===== config.mk =====
export PLATFORM = asap7
export DESIGN_NAME = multicycle_controller_flat
export DESIGN_NICKNAME = d
export VERILOG_FILES = /design/src/rtl/multicycle_controller_if.sv /design/src/rtl/multicycle_controller.sv /design/src/flat_wrapper.sv
export SDC_FILE = /design/constraint.sdc
export NUM_CORES = 1
export LEC_CHECK = 0
export BUFFER_PORTS_ARGS = -buffer_cell BUFx2_ASAP7_75t_R
export CORE_UTILIZATION = 40
export CORNER = BC
export CTS_CLUSTER_DIAMETER = 30
export DETAILED_ROUTE_END_ITERATION = 10
export PLACE_DENSITY = 0.83
export SLEW_MARGIN = 20
export SYNTH_ARGS = -nofsm -noshare
export SYNTH_HDL_FRONTEND = slang
export SYNTH_SLANG_ARGS = --single-unit

===== constraint.sdc =====
# times in ps, capacitances in fF
create_clock -name clk -period 190 [get_ports clk]
set_input_delay 9.5 -clock clk [delete_from_list [all_inputs] [get_ports clk]]
set_output_delay 9.5 -clock clk [all_outputs]
set_load 1 [all_outputs]

===== src/rtl/multicycle_controller_if.sv =====
`default_nettype none
// ============================================================================
//  Module      : multicycle_controller_if
//  Description : Control/handshake bundle between the multi-cycle sequencer
//                (master) and the memory port / datapath (slave).
//  Revision    : 1.0  initial release
// ============================================================================
interface multicycle_controller_if #(
   parameter int CNT_WIDTH = 32
);
   // Memory port and datapath status into the sequencer
   logic [31:0]          instr_rdata;
   logic                 mem_ready;
   logic                 zero;
   // Phase enables and mux selects out of the sequencer
   logic                 pc_write;
   logic [1:0]           pc_src;
   logic                 ir_write;
   logic                 mem_read;
   logic                 mem_write;
   logic                 reg_write;
   logic                 reg_dst;
   logic                 alu_src;
   logic                 mem_to_reg;
   logic [2:0]           alu_op;
   logic                 instr_done;
   logic                 illegal_op;
   logic [2:0]           state;
   logic [CNT_WIDTH-1:0] retired_cnt;
   logic [CNT_WIDTH-1:0] stall_cnt;

   modport master (
      input  instr_rdata, mem_ready, zero,
      output pc_write, pc_src, ir_write, mem_read, mem_write, reg_write,
             reg_dst, alu_src, mem_to_reg, alu_op, instr_done, illegal_op,
             state, retired_cnt, stall_cnt
   );

   modport slave (
      output instr_rdata, mem_ready, zero,
      input  pc_write, pc_src, ir_write, mem_read, mem_write, reg_write,
             reg_dst, alu_src, mem_to_reg, alu_op, instr_done, illegal_op,
             state, retired_cnt, stall_cnt
   );
endinterface
`default_nettype wire


===== src/rtl/multicycle_controller.sv =====
`default_nettype none
// ============================================================================
//  Module      : multicycle_controller
//  Description : Moore sequencer stepping each RISCY instruction through
//                FETCH/DECODE/EXEC/MEM/WB with memory-ready stalls.
//                Optional performance counters: define CTRL_PERF_CNT_EN.
//  Revision    : 1.0  initial release
// ============================================================================
module multicycle_controller #(
   parameter int CNT_WIDTH = 32
) (
   input  wire logic               clk,
   input  wire logic               reset,
   multicycle_controller_if.master bus
);

   typedef enum logic [2:0] {
      S_INIT   = 3'd0,
      S_FETCH  = 3'd1,
      S_DECODE = 3'd2,
      S_EXEC   = 3'd3,
      S_MEM    = 3'd4,
      S_WB     = 3'd5
   } state_t;

   localparam logic [5:0] c_OP_RTYPE = 6'b000000;
   localparam logic [5:0] c_OP_ADDI  = 6'b010000;
   localparam logic [5:0] c_OP_ANDI  = 6'b010001;
   localparam logic [5:0] c_OP_XORI  = 6'b010010;
   localparam logic [5:0] c_OP_BEQ   = 6'b010011;
   localparam logic [5:0] c_OP_LW    = 6'b010101;
   localparam logic [5:0] c_OP_SW    = 6'b010110;
   localparam logic [5:0] c_OP_SLT   = 6'b010111;
   localparam logic [5:0] c_OP_SLTI  = 6'b011000;
   localparam logic [5:0] c_OP_J     = 6'b011001;

   state_t     state_q, state_d;
   logic [5:0] opcode_q;

   logic       w_legal, w_imm, w_rd_sel, w_is_j, w_is_beq, w_is_lw, w_is_sw;
   logic [2:0] w_class_aluop;

   logic       w_pc_write, w_ir_write, w_mem_read, w_mem_write, w_reg_write;
   logic       w_reg_dst, w_alu_src, w_mem_to_reg, w_instr_done, w_illegal_op;
   logic [1:0] w_pc_src;
   logic [2:0] w_alu_op;

   // Only the opcode field of the fetched word matters to sequencing
   logic       w_unused_rdata;
   assign w_unused_rdata = ^bus.instr_rdata[25:0];

   // Classify the latched opcode: ALU op, immediate operand, rd select
   always_comb begin
      w_legal       = 1'b1;
      w_imm         = 1'b0;
      w_rd_sel      = 1'b0;
      w_class_aluop = 3'b000;
      w_is_j        = (opcode_q == c_OP_J);
      w_is_beq      = (opcode_q == c_OP_BEQ);
      w_is_lw       = (opcode_q == c_OP_LW);
      w_is_sw       = (opcode_q == c_OP_SW);
      case (opcode_q)
         c_OP_RTYPE,
         c_OP_SLT:  begin w_class_aluop = 3'b010; w_rd_sel = 1'b1; end
         c_OP_ADDI: begin w_class_aluop = 3'b011; w_imm = 1'b1; end
         c_OP_ANDI: begin w_class_aluop = 3'b100; w_imm = 1'b1; end
         c_OP_XORI: begin w_class_aluop = 3'b101; w_imm = 1'b1; end
         c_OP_SLTI: begin w_class_aluop = 3'b110; w_imm = 1'b1; end
         c_OP_BEQ:  w_class_aluop = 3'b001;
         c_OP_LW,
         c_OP_SW:   begin w_class_aluop = 3'b000; w_imm = 1'b1; end
         c_OP_J:    w_class_aluop = 3'b111;
         default:   w_legal = 1'b0;
      endcase
   end

   // State register; reset parks the sequencer in INIT
   always_ff @(posedge clk) begin
      if (reset) state_q <= S_INIT;
      else       state_q <= state_d;
   end

   // Opcode latch loads alongside the instruction register
   always_ff @(posedge clk) begin
      if (reset)           opcode_q <= 6'b000000;
      else if (w_ir_write) opcode_q <= bus.instr_rdata[31:26];
   end

   // Next-state and per-phase enables; everything idles at 0 unless driven
   always_comb begin
      state_d      = state_q;
      w_pc_write   = 1'b0;
      w_pc_src     = 2'b00;
      w_ir_write   = 1'b0;
      w_mem_read   = 1'b0;
      w_mem_write  = 1'b0;
      w_reg_write  = 1'b0;
      w_reg_dst    = 1'b0;
      w_alu_src    = 1'b0;
      w_mem_to_reg = 1'b0;
      w_alu_op     = 3'b000;
      w_instr_done = 1'b0;
      w_illegal_op = 1'b0;
      case (state_q)
         S_INIT: state_d = S_FETCH;
         S_FETCH: begin
            w_mem_read = 1'b1;
            if (bus.mem_ready) begin
               w_ir_write = 1'b1;
               w_pc_write = 1'b1;
               state_d    = S_DECODE;
            end
         end
         S_DECODE: begin
            if (w_is_j) begin
               w_pc_write   = 1'b1;
               w_pc_src     = 2'b10;
               w_instr_done = 1'b1;
               state_d      = S_FETCH;
            end else if (!w_legal) begin
               // PC already advanced in FETCH; just drop the word
               w_illegal_op = 1'b1;
               state_d      = S_FETCH;
            end else begin
               state_d = S_EXEC;
            end
         end
         S_EXEC: begin
            w_alu_op  = w_class_aluop;
            w_alu_src = w_imm;
            if (w_is_beq) begin
               w_pc_write   = bus.zero;
               w_pc_src     = 2'b01;
               w_instr_done = 1'b1;
               state_d      = S_FETCH;
            end else if (w_is_lw || w_is_sw) begin
               state_d = S_MEM;
            end else begin
               state_d = S_WB;
            end
         end
         S_MEM: begin
            if (w_is_lw) begin
               w_mem_read = 1'b1;
               if (bus.mem_ready) state_d = S_WB;
            end else begin
               w_mem_write = 1'b1;
               if (bus.mem_ready) begin
                  w_instr_done = 1'b1;
                  state_d      = S_FETCH;
               end
            end
         end
         S_WB: begin
            w_reg_write  = 1'b1;
            w_reg_dst    = w_rd_sel;
            w_mem_to_reg = w_is_lw;
            w_alu_op     = w_class_aluop;
            w_instr_done = 1'b1;
            state_d      = S_FETCH;
         end
         default: state_d = S_INIT;
      endcase
   end

   assign bus.pc_write   = w_pc_write;
   assign bus.pc_src     = w_pc_src;
   assign bus.ir_write   = w_ir_write;
   assign bus.mem_read   = w_mem_read;
   assign bus.mem_write  = w_mem_write;
   assign bus.reg_write  = w_reg_write;
   assign bus.reg_dst    = w_reg_dst;
   assign bus.alu_src    = w_alu_src;
   assign bus.mem_to_reg = w_mem_to_reg;
   assign bus.alu_op     = w_alu_op;
   assign bus.instr_done = w_instr_done;
   assign bus.illegal_op = w_illegal_op;
   assign bus.state      = state_q;

`ifdef CTRL_PERF_CNT_EN
   logic [CNT_WIDTH-1:0] retired_q, stall_q;
   logic                 w_stall;
   assign w_stall = ((state_q == S_FETCH) || (state_q == S_MEM)) && !bus.mem_ready;

   // Free-running retire and memory-stall counters, wrapping naturally
   always_ff @(posedge clk) begin
      if (reset) begin
         retired_q <= '0;
         stall_q   <= '0;
      end else begin
         if (w_instr_done) retired_q <= retired_q + 1'b1;
         if (w_stall)      stall_q   <= stall_q + 1'b1;
      end
   end
   assign bus.retired_cnt = retired_q;
   assign bus.stall_cnt   = stall_q;
`else
   assign bus.retired_cnt = {CNT_WIDTH{1'b0}};
   assign bus.stall_cnt   = {CNT_WIDTH{1'b0}};
`endif

endmodule
`default_nettype wire


===== src/flat_wrapper.sv =====
// flat-port wrapper written by rule: the top's interface ports become plain ports
module multicycle_controller_flat 
#(
   parameter int CNT_WIDTH = 32
)
  (clk, reset, bus_instr_rdata, bus_mem_ready, bus_zero, bus_pc_write, bus_pc_src, bus_ir_write, bus_mem_read, bus_mem_write, bus_reg_write, bus_reg_dst, bus_alu_src, bus_mem_to_reg, bus_alu_op, bus_instr_done, bus_illegal_op, bus_state, bus_retired_cnt, bus_stall_cnt);
  multicycle_controller_if #(.CNT_WIDTH(CNT_WIDTH)) bus_i ();
  input  wire logic clk;
  input  wire logic reset;
  input wire logic [$bits(bus_i.instr_rdata)-1:0] bus_instr_rdata;
  input wire logic [$bits(bus_i.mem_ready)-1:0] bus_mem_ready;
  input wire logic [$bits(bus_i.zero)-1:0] bus_zero;
  output wire logic [$bits(bus_i.pc_write)-1:0] bus_pc_write;
  output wire logic [$bits(bus_i.pc_src)-1:0] bus_pc_src;
  output wire logic [$bits(bus_i.ir_write)-1:0] bus_ir_write;
  output wire logic [$bits(bus_i.mem_read)-1:0] bus_mem_read;
  output wire logic [$bits(bus_i.mem_write)-1:0] bus_mem_write;
  output wire logic [$bits(bus_i.reg_write)-1:0] bus_reg_write;
  output wire logic [$bits(bus_i.reg_dst)-1:0] bus_reg_dst;
  output wire logic [$bits(bus_i.alu_src)-1:0] bus_alu_src;
  output wire logic [$bits(bus_i.mem_to_reg)-1:0] bus_mem_to_reg;
  output wire logic [$bits(bus_i.alu_op)-1:0] bus_alu_op;
  output wire logic [$bits(bus_i.instr_done)-1:0] bus_instr_done;
  output wire logic [$bits(bus_i.illegal_op)-1:0] bus_illegal_op;
  output wire logic [$bits(bus_i.state)-1:0] bus_state;
  output wire logic [$bits(bus_i.retired_cnt)-1:0] bus_retired_cnt;
  output wire logic [$bits(bus_i.stall_cnt)-1:0] bus_stall_cnt;
  assign bus_i.instr_rdata = bus_instr_rdata;
  assign bus_i.mem_ready = bus_mem_ready;
  assign bus_i.zero = bus_zero;
  assign bus_pc_write = bus_i.pc_write;
  assign bus_pc_src = bus_i.pc_src;
  assign bus_ir_write = bus_i.ir_write;
  assign bus_mem_read = bus_i.mem_read;
  assign bus_mem_write = bus_i.mem_write;
  assign bus_reg_write = bus_i.reg_write;
  assign bus_reg_dst = bus_i.reg_dst;
  assign bus_alu_src = bus_i.alu_src;
  assign bus_mem_to_reg = bus_i.mem_to_reg;
  assign bus_alu_op = bus_i.alu_op;
  assign bus_instr_done = bus_i.instr_done;
  assign bus_illegal_op = bus_i.illegal_op;
  assign bus_state = bus_i.state;
  assign bus_retired_cnt = bus_i.retired_cnt;
  assign bus_stall_cnt = bus_i.stall_cnt;
  multicycle_controller #(.CNT_WIDTH(CNT_WIDTH)) u_core (.clk(clk), .reset(reset), .bus(bus_i));
endmodule

==> results of run 1 <==
per-layer routing:
metal  up-vias  track usage
M6           0            0
M5           0       0.0473
M7           -            0
M2         692        0.110
M4          50       0.0402
M1         536            -
M3         134        0.126
cells by family after synthesis:
| logic type | share of synthesized area |
|---|---|
| AOI/OAI and AO/OA | 0.130 |
| buffers and inverters | 0.380 |
| DFF | 0.160 |
| xor gates and xnor gates | 0.0293 |
| other | 0.00266 |
| and+or+nand+nor | 0.298 |
critical path, delay by kind of cell (launching register included):
| family | cells | cell delay (ps) |
|---|---|---|
| buf+inv | 3 | 40 |
| flops | 1 | 40 |
| simple gates | 3 | 66 |
| compound gates | 1 | 13 |
cell type report:
class                   instances  area [um2]
clock buffers                   4       0.292
fillers                       243        18.6
inverters                      11       0.642
multi-input cells              73        7.81
flip-flops and latches          9        2.67
well taps                      46        1.34
tie cells                      64        2.80
repair buffers                 63        5.39
power by group:
| part | switching (mW) | leakage [nW] | internal (mW) | total (mW) |
|---|---|---|---|---|
| Sequential | 0.00676 | 1.58 | 0.0786 | 0.0854 |
| Combinational | 0.0567 | 12.1 | 0.0610 | 0.118 |
| Clock | 0.0274 | 0.174 | 0.0279 | 0.0553 |
per-stage QoR:
step / TNS, ps / cells / utilization / total power [mW]
floorplan: 0 / 230 / - / 0.191
global placement: 0 / 240 / 0.448 / 0.177
detailed placement: 0 / 240 / 0.448 / 0.178
CTS: -28.2 / 262 / 0.499 / 0.244
global route: -50.3 / 270 / 0.529 / 0.268
finish: -24.4 / 270 / 0.529 / 0.258
sequential cells by signal, indices dropped and copies added (netlist names):
signal and cells:
u_core.bus.state 3, u_core.opcode_q 6
synth_stat cells:
master / number / share of area
XNOR2x2: 3 / 0.029
DFFHQNx1: 9 / 0.16
NOR2x1: 5 / 0.027
BUFx6f: 4 / 0.035
INVx2: 2 / 0.0071
OA21x2: 2 / 0.012
NAND2x1: 10 / 0.053
AND2x2: 7 / 0.037
BUFx4f: 1 / 0.0071
AO21x1: 3 / 0.016
AOI21x1: 1 / 0.0071
INVx4: 1 / 0.0053
OAI22x1: 1 / 0.0089
BUFx3: 3 / 0.016
OR5x1: 2 / 0.014
BUFx2: 65 / 0.29
OA211x2: 8 / 0.057
AND3x1: 6 / 0.032
OR2x2: 6 / 0.032
OR3x1: 7 / 0.037
AND5x2: 1 / 0.018
INVx1: 8 / 0.021
NAND3x1: 1 / 0.0098
AO32x1: 3 / 0.021
AO22x1: 1 / 0.0080
AND4x1: 5 / 0.031
TIELOx1: 1 / 0.0027
AND5x1: 1 / 0.0071
path summary, 6_finish.rpt:
kind,slack [ps],cells past startpoint,end
worst max-delay path,-8,7,bus_mem_read
worst min-delay path,10,4,u_core.bus.state[2]
worst max register to register,15,7,u_core.bus.state[1]
worst min register to register,61,2,u_core.bus.state[2]
cell usage in the layout (no fill, tap or decap), drive strengths merged:
| cell | count |
|---|---|
| OR5 | 2 |
| AND4 | 5 |
| DFFHQN | 9 |
| INV | 11 |
| OA211 | 8 |
| OA21 | 2 |
| AND3 | 6 |
| AND2 | 7 |
| BUF | 67 |
| AO32 | 3 |
| OR2 | 6 |
| OR3 | 7 |
| XNOR2 | 3 |
| NOR2 | 5 |
| TIELO | 64 |
| AND5 | 2 |
| NAND3 | 1 |
| AO21 | 3 |
| OAI22 | 1 |
| AOI21 | 1 |
| NAND2 | 10 |
| AO22 | 1 |
timing repair:
item | 4_1_cts | 5_1_grt
pin swaps | 7 | 9
endpoints found under the hold margin | 3 | 0
setup buffers | 14 | 8
gates resized for setup | 9 | 16
hold buffers | 4 | 0
gates cloned | 0 | 0
endpoints found under the setup margin | 7 | 7
==> run_results.csv, run 1 <==
group,metric,value,unit
status,status,"complete, but fails checks",
status,violations,"negative setup slack",
cells_and_area,final_nets,261,
sta,setup_viol,5,
floorplan,start_util,0.416,
cells_and_area,syn2layout_area_growth,27.4,%
cells_and_area,drive_gt1_frac,0.464,
sta,skew,1.25,ps
clock_network,h-tree-depth,1,
drt,wl_per_cell,1.46,um
floorplan,die_w,8.41,um
flow_run,maxCapViolations,0,
placement,place_hpwl,298,um
sta,finalMaxSlewViolations,0,
clock_network,numCtsBuffers,3,
grt,grt_usage,0.0653,
synth,syn_avg_cell_area,0.0985,um2
power_and_ir_drop,p_leak,13.9,nW
floorplan,row_count,23,
synth,yosysWarnings,1,
placement,port_buffers,27,
setup_path,worstPathCellList,"INVx1 -> OR5x1 -> BUFx3 -> OR3x1 -> OA21x2 -> NOR2x1 -> BUFx3",
placement,place_ws,14.9,ps
cells_and_area,final_area,21.0,um2
drt,drt-m2-wl,113,um
grt,grt_max_degree,10,
sta,grt_setup_unrepaired,"true",
setup_path,r2r_start,"u_core.opcode_q[0]",
clock_network,clk_latency,29,ps
grt,grt_overflow,0,
grt,grt_pass1_wl,587,um
floorplan,die_area,70.8,um2
drt,ant_nets,0,
sta,fmax,5060,MHz
drt,highest_layer,"M5",
clock_network,clkTransAtPathRegs,14,ps
power_and_ir_drop,ir_drop,3.22,mV
setup_path,crit_path_start,"u_core.opcode_q[5]",
setup_path,path_class,"flip-flop to output pin",
drt,m4_wirelength,60,um
sta,fin_crit_sh,1.04,
synth,ys_ff_latch,9,
cells_and_area,antennaDiodeCount,0,
setup_path,crit_required,181,ps
setup_path,endpoint_kind,"output pin",
placement,placed_cell_area,17.7,um2
drt,vias,1412,
setup_path,start_kind,"flip-flop",
drt,wl_m3,178,um
setup_path,cp_slowest_stage_delay,40,ps
floorplan,die_h,8.41,um
drt,wl,395,um
floorplan,core,39.6,um2
sta,worst_slew_pin_slew,36.7,ps
clock_network,clkSinkCount,9,
synth,synthCells,167,
setup_path,path_common_cell,"BUFx3",
sta,slew_headroom,0.885,
worst_hold_path,min_path_type,"primary input to flip-flop",
synth,yosysUniqueCellTypes,28,
grt,grt_pass1_vias,1437,
clock_network,cts.path.max_buffers,2,
drt,drc,0,
drt,viasPerCell,5.23,
sta,worst_slack,-7.75,ps
setup_path,crit_path_max_fanout,3,
placement,globalplace.congestion,0.468,
drt,drt_pre_antenna_iters,3,
setup_path,arrival,188,ps
sta,hold_slack,9.94,ps
floorplan,num_io_pins,118,
worst_hold_path,min_from,"reset",
clock_network,cts_tree,"done",
clock_network,clockRootBuffer,"BUFx2",
synth,post_synth_instance_area,16.4,um2
sta,hold_violations,0,
power_and_ir_drop,power_density,12300,nW/um2
setup_path,crit_path_top_delay_cell,"OR5x1",
sta,min_period,198,ps
synth,synth_seq_area_share,0.160,
drt,drt_iter0_drc,34,
Power figures use the tool's default switching activity.
==> inputs of run 2 (changes only) <==
CORE_UTILIZATION = 43   (was 40)
PLACE_DENSITY = 0.88   (was 0.83)
clock period = 250 ps   (was 190 ps; I/O delays follow)
==> run_results.csv, run 2 (synthesis results as in run 1) <==
group,metric,value,unit
drt,drc,0,
sta,fmax,4450,MHz
sta,worst_slack,25.3,ps
cells_and_area,multi_input_area,7.52,um2
setup_path,crit_required,238,ps
sta,hold_slack,1.21,ps
clock_network,clk_latency,29,ps
clock_network,numCtsBuffers,3,
drt,drt_iter0_drc,40,
clock_network,cts_tree,"done",
clock_network,h-tree-depth,1,
grt,grt_pass1_wl,504,um
sta,grt_setup_unrepaired,"false",
cells_and_area,register_area,2.62,um2
setup_path,cp_slowest_stage_delay,57,ps
worst_hold_path,min_path_type,"primary input to flip-flop",
placement,place_hpwl,275,um
clock_network,clkTransAtPathRegs,12,ps
setup_path,crit_path_start,"u_core.opcode_q[5]",
cells_and_area,final_nets,227,
setup_path,path_class,"flip-flop to output pin",
power_and_ir_drop,ir_drop,2.30,mV
placement,globalplace.congestion,0.473,
setup_path,start_kind,"flip-flop",
power_and_ir_drop,pwr-share-clk,0.238,
setup_path,r2r_start,"u_core.opcode_q[0]",
cells_and_area,largest_reg_flops,6,
sta,min_period,225,ps
drt,ant_nets,0,
clock_network,cts.path.max_buffers,2,
cells_and_area,fill_cells,210,
setup_path,crit_path_top_delay_cell,"DFFHQNx1",
power_and_ir_drop,switching_share,0.354,
floorplan,start_util,0.450,
power_and_ir_drop,p_leak,9.02,nW
sta,worst_slew_pin_slew,64.6,ps
status,status,"complete, no violations",
cells_and_area,top_register,"u_core.opcode_q",
sta,skew,1.68,ps
sta,finalMaxSlewViolations,0,
floorplan,die_w,8.18,um
power_and_ir_drop,p_int,0.108,mW
grt,grt_usage,0.0589,
drt,wl,321,um
cells_and_area,syn2layout_area_growth,4.61,%
sta,setup_viol,0,
cells_and_area,drive_gt1_frac,0.332,
drt,viasPerCell,5.15,
cells_and_area,final_common_cell,"TIELOx1",
sta,hold_violations,0,
grt,grt_overflow,0,
setup_path,endpoint_kind,"output pin",
worst_hold_path,min_from,"reset",
sta,fin_crit_sh,0.899,
floorplan,num_io_pins,118,
sta,setup_tns,0,ps
clock_network,clockRootBuffer,"BUFx2",
flow_run,maxCapViolations,0,
power_and_ir_drop,p_sw,0.0594,mW
setup_path,arrival,212,ps
floorplan,die_h,8.18,um
drt,wl_per_cell,1.37,um
grt,grt_pass1_vias,1182,
floorplan,core,36.6,um2
cells_and_area,antennaDiodeCount,0,
placement,port_buffers,27,
setup_path,worstPathCellList,"INVx1 -> OR5x1 -> AO21x1 -> AND3x1 -> OR3x1 -> BUFx2",
sta,slew_headroom,0.798,
clock_network,clkSinkCount,9,
power_and_ir_drop,power.total,0.168,mW
setup_path,crit_path_max_fanout,8,
clock_network,postCtsSetupBuffers,0,
cells_and_area,layout_common_cells,"TIELOx1, BUFx2, NAND2x1, DFFHQNx1",
drt,vias,1206,
placement,place_ws,57.3,ps
floorplan,row_count,22,
setup_path,rrSetupSlack,70,ps
power_and_ir_drop,power_density,9760,nW/um2
drt,drt_pre_antenna_iters,2,
power_and_ir_drop,p_comb_frac,0.352,
power_and_ir_drop,p_seq_frac,0.410,
floorplan,die_area,67.0,um2
grt,grt_max_degree,11,
-- run 2: cell types whose count changed in the layout (fill, tap and decap cells not counted), sizes merged --
cell | previous run | this run
BUF | 67 | 33
-- run 2: power groups by stage --
stage,Sequential (mW),Clock [mW],Combinational [mW]
finish,0.0689,0.0400,0.0591
floorplan,0.0631,0,0.0824
global placement,0.0703,0,0.0575
CTS,0.0687,0.0406,0.0581
detailed placement,0.0704,0,0.0577
global route,0.0693,0.0425,0.0628
-- run 2: final timing paths --
check	endpoint	depth (start not counted)
setup / recovery	bus_instr_done	6
hold / removal	u_core.bus.state[2]	3
setup reg to reg	u_core.bus.state[1]	5
hold reg to reg	u_core.bus.state[2]	2
-- run 2: metrics by stage --
| step | area [um2] | cells | util |
|---|---|---|---|
| floorplan | 19.2 | 230 | - |
| global placement | 16.8 | 229 | 0.461 |
| detailed placement | 16.8 | 229 | 0.461 |
| CTS | 17.2 | 234 | 0.470 |
| global route | 17.2 | 234 | 0.470 |
| finish | 17.2 | 234 | 0.470 |
-- run 2: repair_timing --
action,in CTS,in global routing
hold endpoints to repair,1,0
hold buffers,1,0
gates resized for setup,0,0
setup endpoints to repair,0,0
-- run 2: layer usage --
| metal | up-vias | global-route usage | wire [um] |
|---|---|---|---|
| M3 | 118 | 0.106 | 138 |
| M2 | 568 | 0.107 | 95 |
| M1 | 468 | - | - |
| M7 | - | 0 | 0 |
| M6 | 0 | 0 | 0 |
| M4 | 52 | 0.0387 | 53 |
| M5 | 0 | 0.0425 | 33 |
-- run 2: final cells by class --
| class | instances | share of cell area |
|---|---|---|
| multi-input combinational | 73 | 0.437 |
| tie | 64 | 0.163 |
| sequential | 9 | 0.153 |
| timing repair buffer | 29 | 0.124 |
| tap | 44 | 0.0746 |
| inverter | 11 | 0.0322 |
| clock buffer | 4 | 0.0169 |
-- run 2: critical path, delay by kind of cell (launching register included) --
| family | cells | cell delay (ps) |
|---|---|---|
| buf+inv | 2 | 30 |
| flops | 1 | 57 |
| simple gates | 3 | 75 |
| compound gates | 1 | 21 |
==> inputs of run 3 (changes only) <==
==> constraint.sdc (replaced) <==
# times in ps, capacitances in fF
create_clock -name clk -period 250 [get_ports clk]
set_input_delay 50 -clock clk [delete_from_list [all_inputs] [get_ports clk]]
set_output_delay 50 -clock clk [all_outputs]
set_load 1 [all_outputs]
==> run_results.csv, run 3 (synthesis results as in run 1) <==
group,metric,value,unit
clock_network,cts.path.max_buffers,2,
grt,grt_usage,0.0585,
grt,grt_overflow,0,
setup_path,crit_required,200,ps
drt,drt-m2-wl,93,um
sta,min_period,244,ps
sta,hold_slack,27.0,ps
sta,setup_viol,0,
power_and_ir_drop,power_density,11000,nW/um2
flow_run,maxCapViolations,0,
clock_network,h-tree-depth,1,
sta,fin_crit_sh,0.976,
power_and_ir_drop,ir_drop,3.28,mV
cells_and_area,drive_gt1_frac,0.356,
drt,ant_nets,0,
drt,drt_pre_antenna_iters,2,
setup_path,arrival,194,ps
drt,drt_iter0_drc,34,
floorplan,row_count,22,
clock_network,clk_latency,29,ps
drt,viasPerCell,5.12,
setup_path,crit_path_max_fanout,6,
power_and_ir_drop,p_leak,9.83,nW
floorplan,start_util,0.450,
sta,hold_violations,0,
cells_and_area,final_nets,231,
drt,wl_per_cell,1.34,um
status,status,"complete, no violations",
clock_network,numCtsBuffers,3,
clock_network,ctsHoldBuffers,0,
cells_and_area,antennaDiodeCount,0,
grt,grt_max_degree,10,
sta,worst_slack,5.96,ps
drt,wl,319,um
cells_and_area,syn2layout_area_growth,7.98,%
setup_path,endpoint_kind,"output pin",
clock_network,postCtsSetupBuffers,0,
sta,fmax,4100,MHz
placement,globalplace.congestion,0.472,
cells_and_area,final_common_cell,"TIELOx1",
placement,port_buffers,27,
drt,drc,0,
sta,finalMaxSlewViolations,0,
floorplan,die_h,8.18,um
cells_and_area,top_register,"u_core.opcode_q",
grt,grt_pass1_wl,505,um
sta,grt_setup_unrepaired,"true",
placement,place_ws,37.1,ps
drt,wl_m3,137,um
clock_network,clkSinkCount,9,
clock_network,clkTransAtPathRegs,16,ps
floorplan,die_area,67.0,um2
sta,slew_headroom,0.842,
cells_and_area,fill_cells,223,
floorplan,die_w,8.18,um
setup_path,start_kind,"flip-flop",
setup_path,path_class,"flip-flop to output pin",
floorplan,core,36.6,um2
sta,worst_slew_pin_slew,50.6,ps
drt,vias,1219,
cells_and_area,layout_common_cells,"TIELOx1, BUFx2, NAND2x1, INVx1, OA211x2",
sta,skew,2.62,ps
placement,place_hpwl,277,um
drt,m4_wirelength,54,um
clock_network,cts_tree,"done",
cells_and_area,postLayoutCoreUtil,0.486,
grt,grt_pass1_vias,1244,
cells_and_area,largest_reg_flops,6,
floorplan,num_io_pins,118,
clock_network,clockRootBuffer,"BUFx2",
worst_hold_path,min_path_type,"primary input to flip-flop",
==> run 3: cell types whose count changed in the layout (fill, tap and decap cells not counted) <==
cell,before,now
BUFx3,1,6
BUFx12,0,1
DFFHQNx1,9,7
DFFHQNx2,0,2
BUFx2,32,30
==> run 3: metal layers <==
metal | part of all wire | global-route usage
M7 | 0 | 0
M6 | 0 | 0
M5 | 0.11 | 0.0380
M4 | 0.17 | 0.0381
M3 | 0.43 | 0.115
M2 | 0.29 | 0.0994
==> run 3: repair_timing <==
| action | CTS | global route |
|---|---|---|
| resized for setup | 0 | 2 |
| endpoints found under the setup margin | 0 | 2 |
| hold endpoints to repair | 0 | 0 |
==> run 3: power by group <==
group | internal (mW) | switching (mW)
Sequential | 0.0596 | 0.00520
Combinational | 0.0302 | 0.0361
Clock | 0.0428 | 0.0208
==> run 3: critical path, cell delays in order, from the launching register on <==
cell      delay, ps
DFFHQNx2         52
INVx1            21
AND3x1           24
AND3x1           21
AND2x2           18
AO21x1           13
BUFx2            13
==> run 3: layout make-up <==
class                           count  area [um2]  share of cell area
Clock buffer                        4       0.452              0.0255
Inverter                           11       0.554              0.0312
Multi-Input combinational cell     73        7.52               0.424
Sequential cell                     9        2.65               0.149
Tap cell                           44        1.28              0.0722
Tie cell                           64        2.80               0.158
Timing Repair Buffer               33        2.49               0.140
==> run 3: worst paths after layout <==
kind,start,end,slack (ps),cells after the start
setup / recovery,u_core.opcode_q[4],bus_pc_write,6,6
hold reg to reg,u_core.opcode_q[5],u_core.opcode_q[5],57,2
setup reg to reg,u_core.opcode_q[0],u_core.bus.state[1],77,6
hold / removal,reset,u_core.bus.state[2],27,2
==> run 3: through the flow <==
step | setup TNS, ps | std cells | total power [mW] | cell area, um2
after global routing | -0.375 | 238 | 0.201 | 17.8
after floorplan | 0 | 230 | 0.145 | 19.2
after CTS | 0 | 238 | 0.194 | 17.7
after global placement | 0 | 234 | 0.131 | 17.3
after detailed placement | 0 | 234 | 0.132 | 17.3
final | 0 | 238 | 0.195 | 17.8
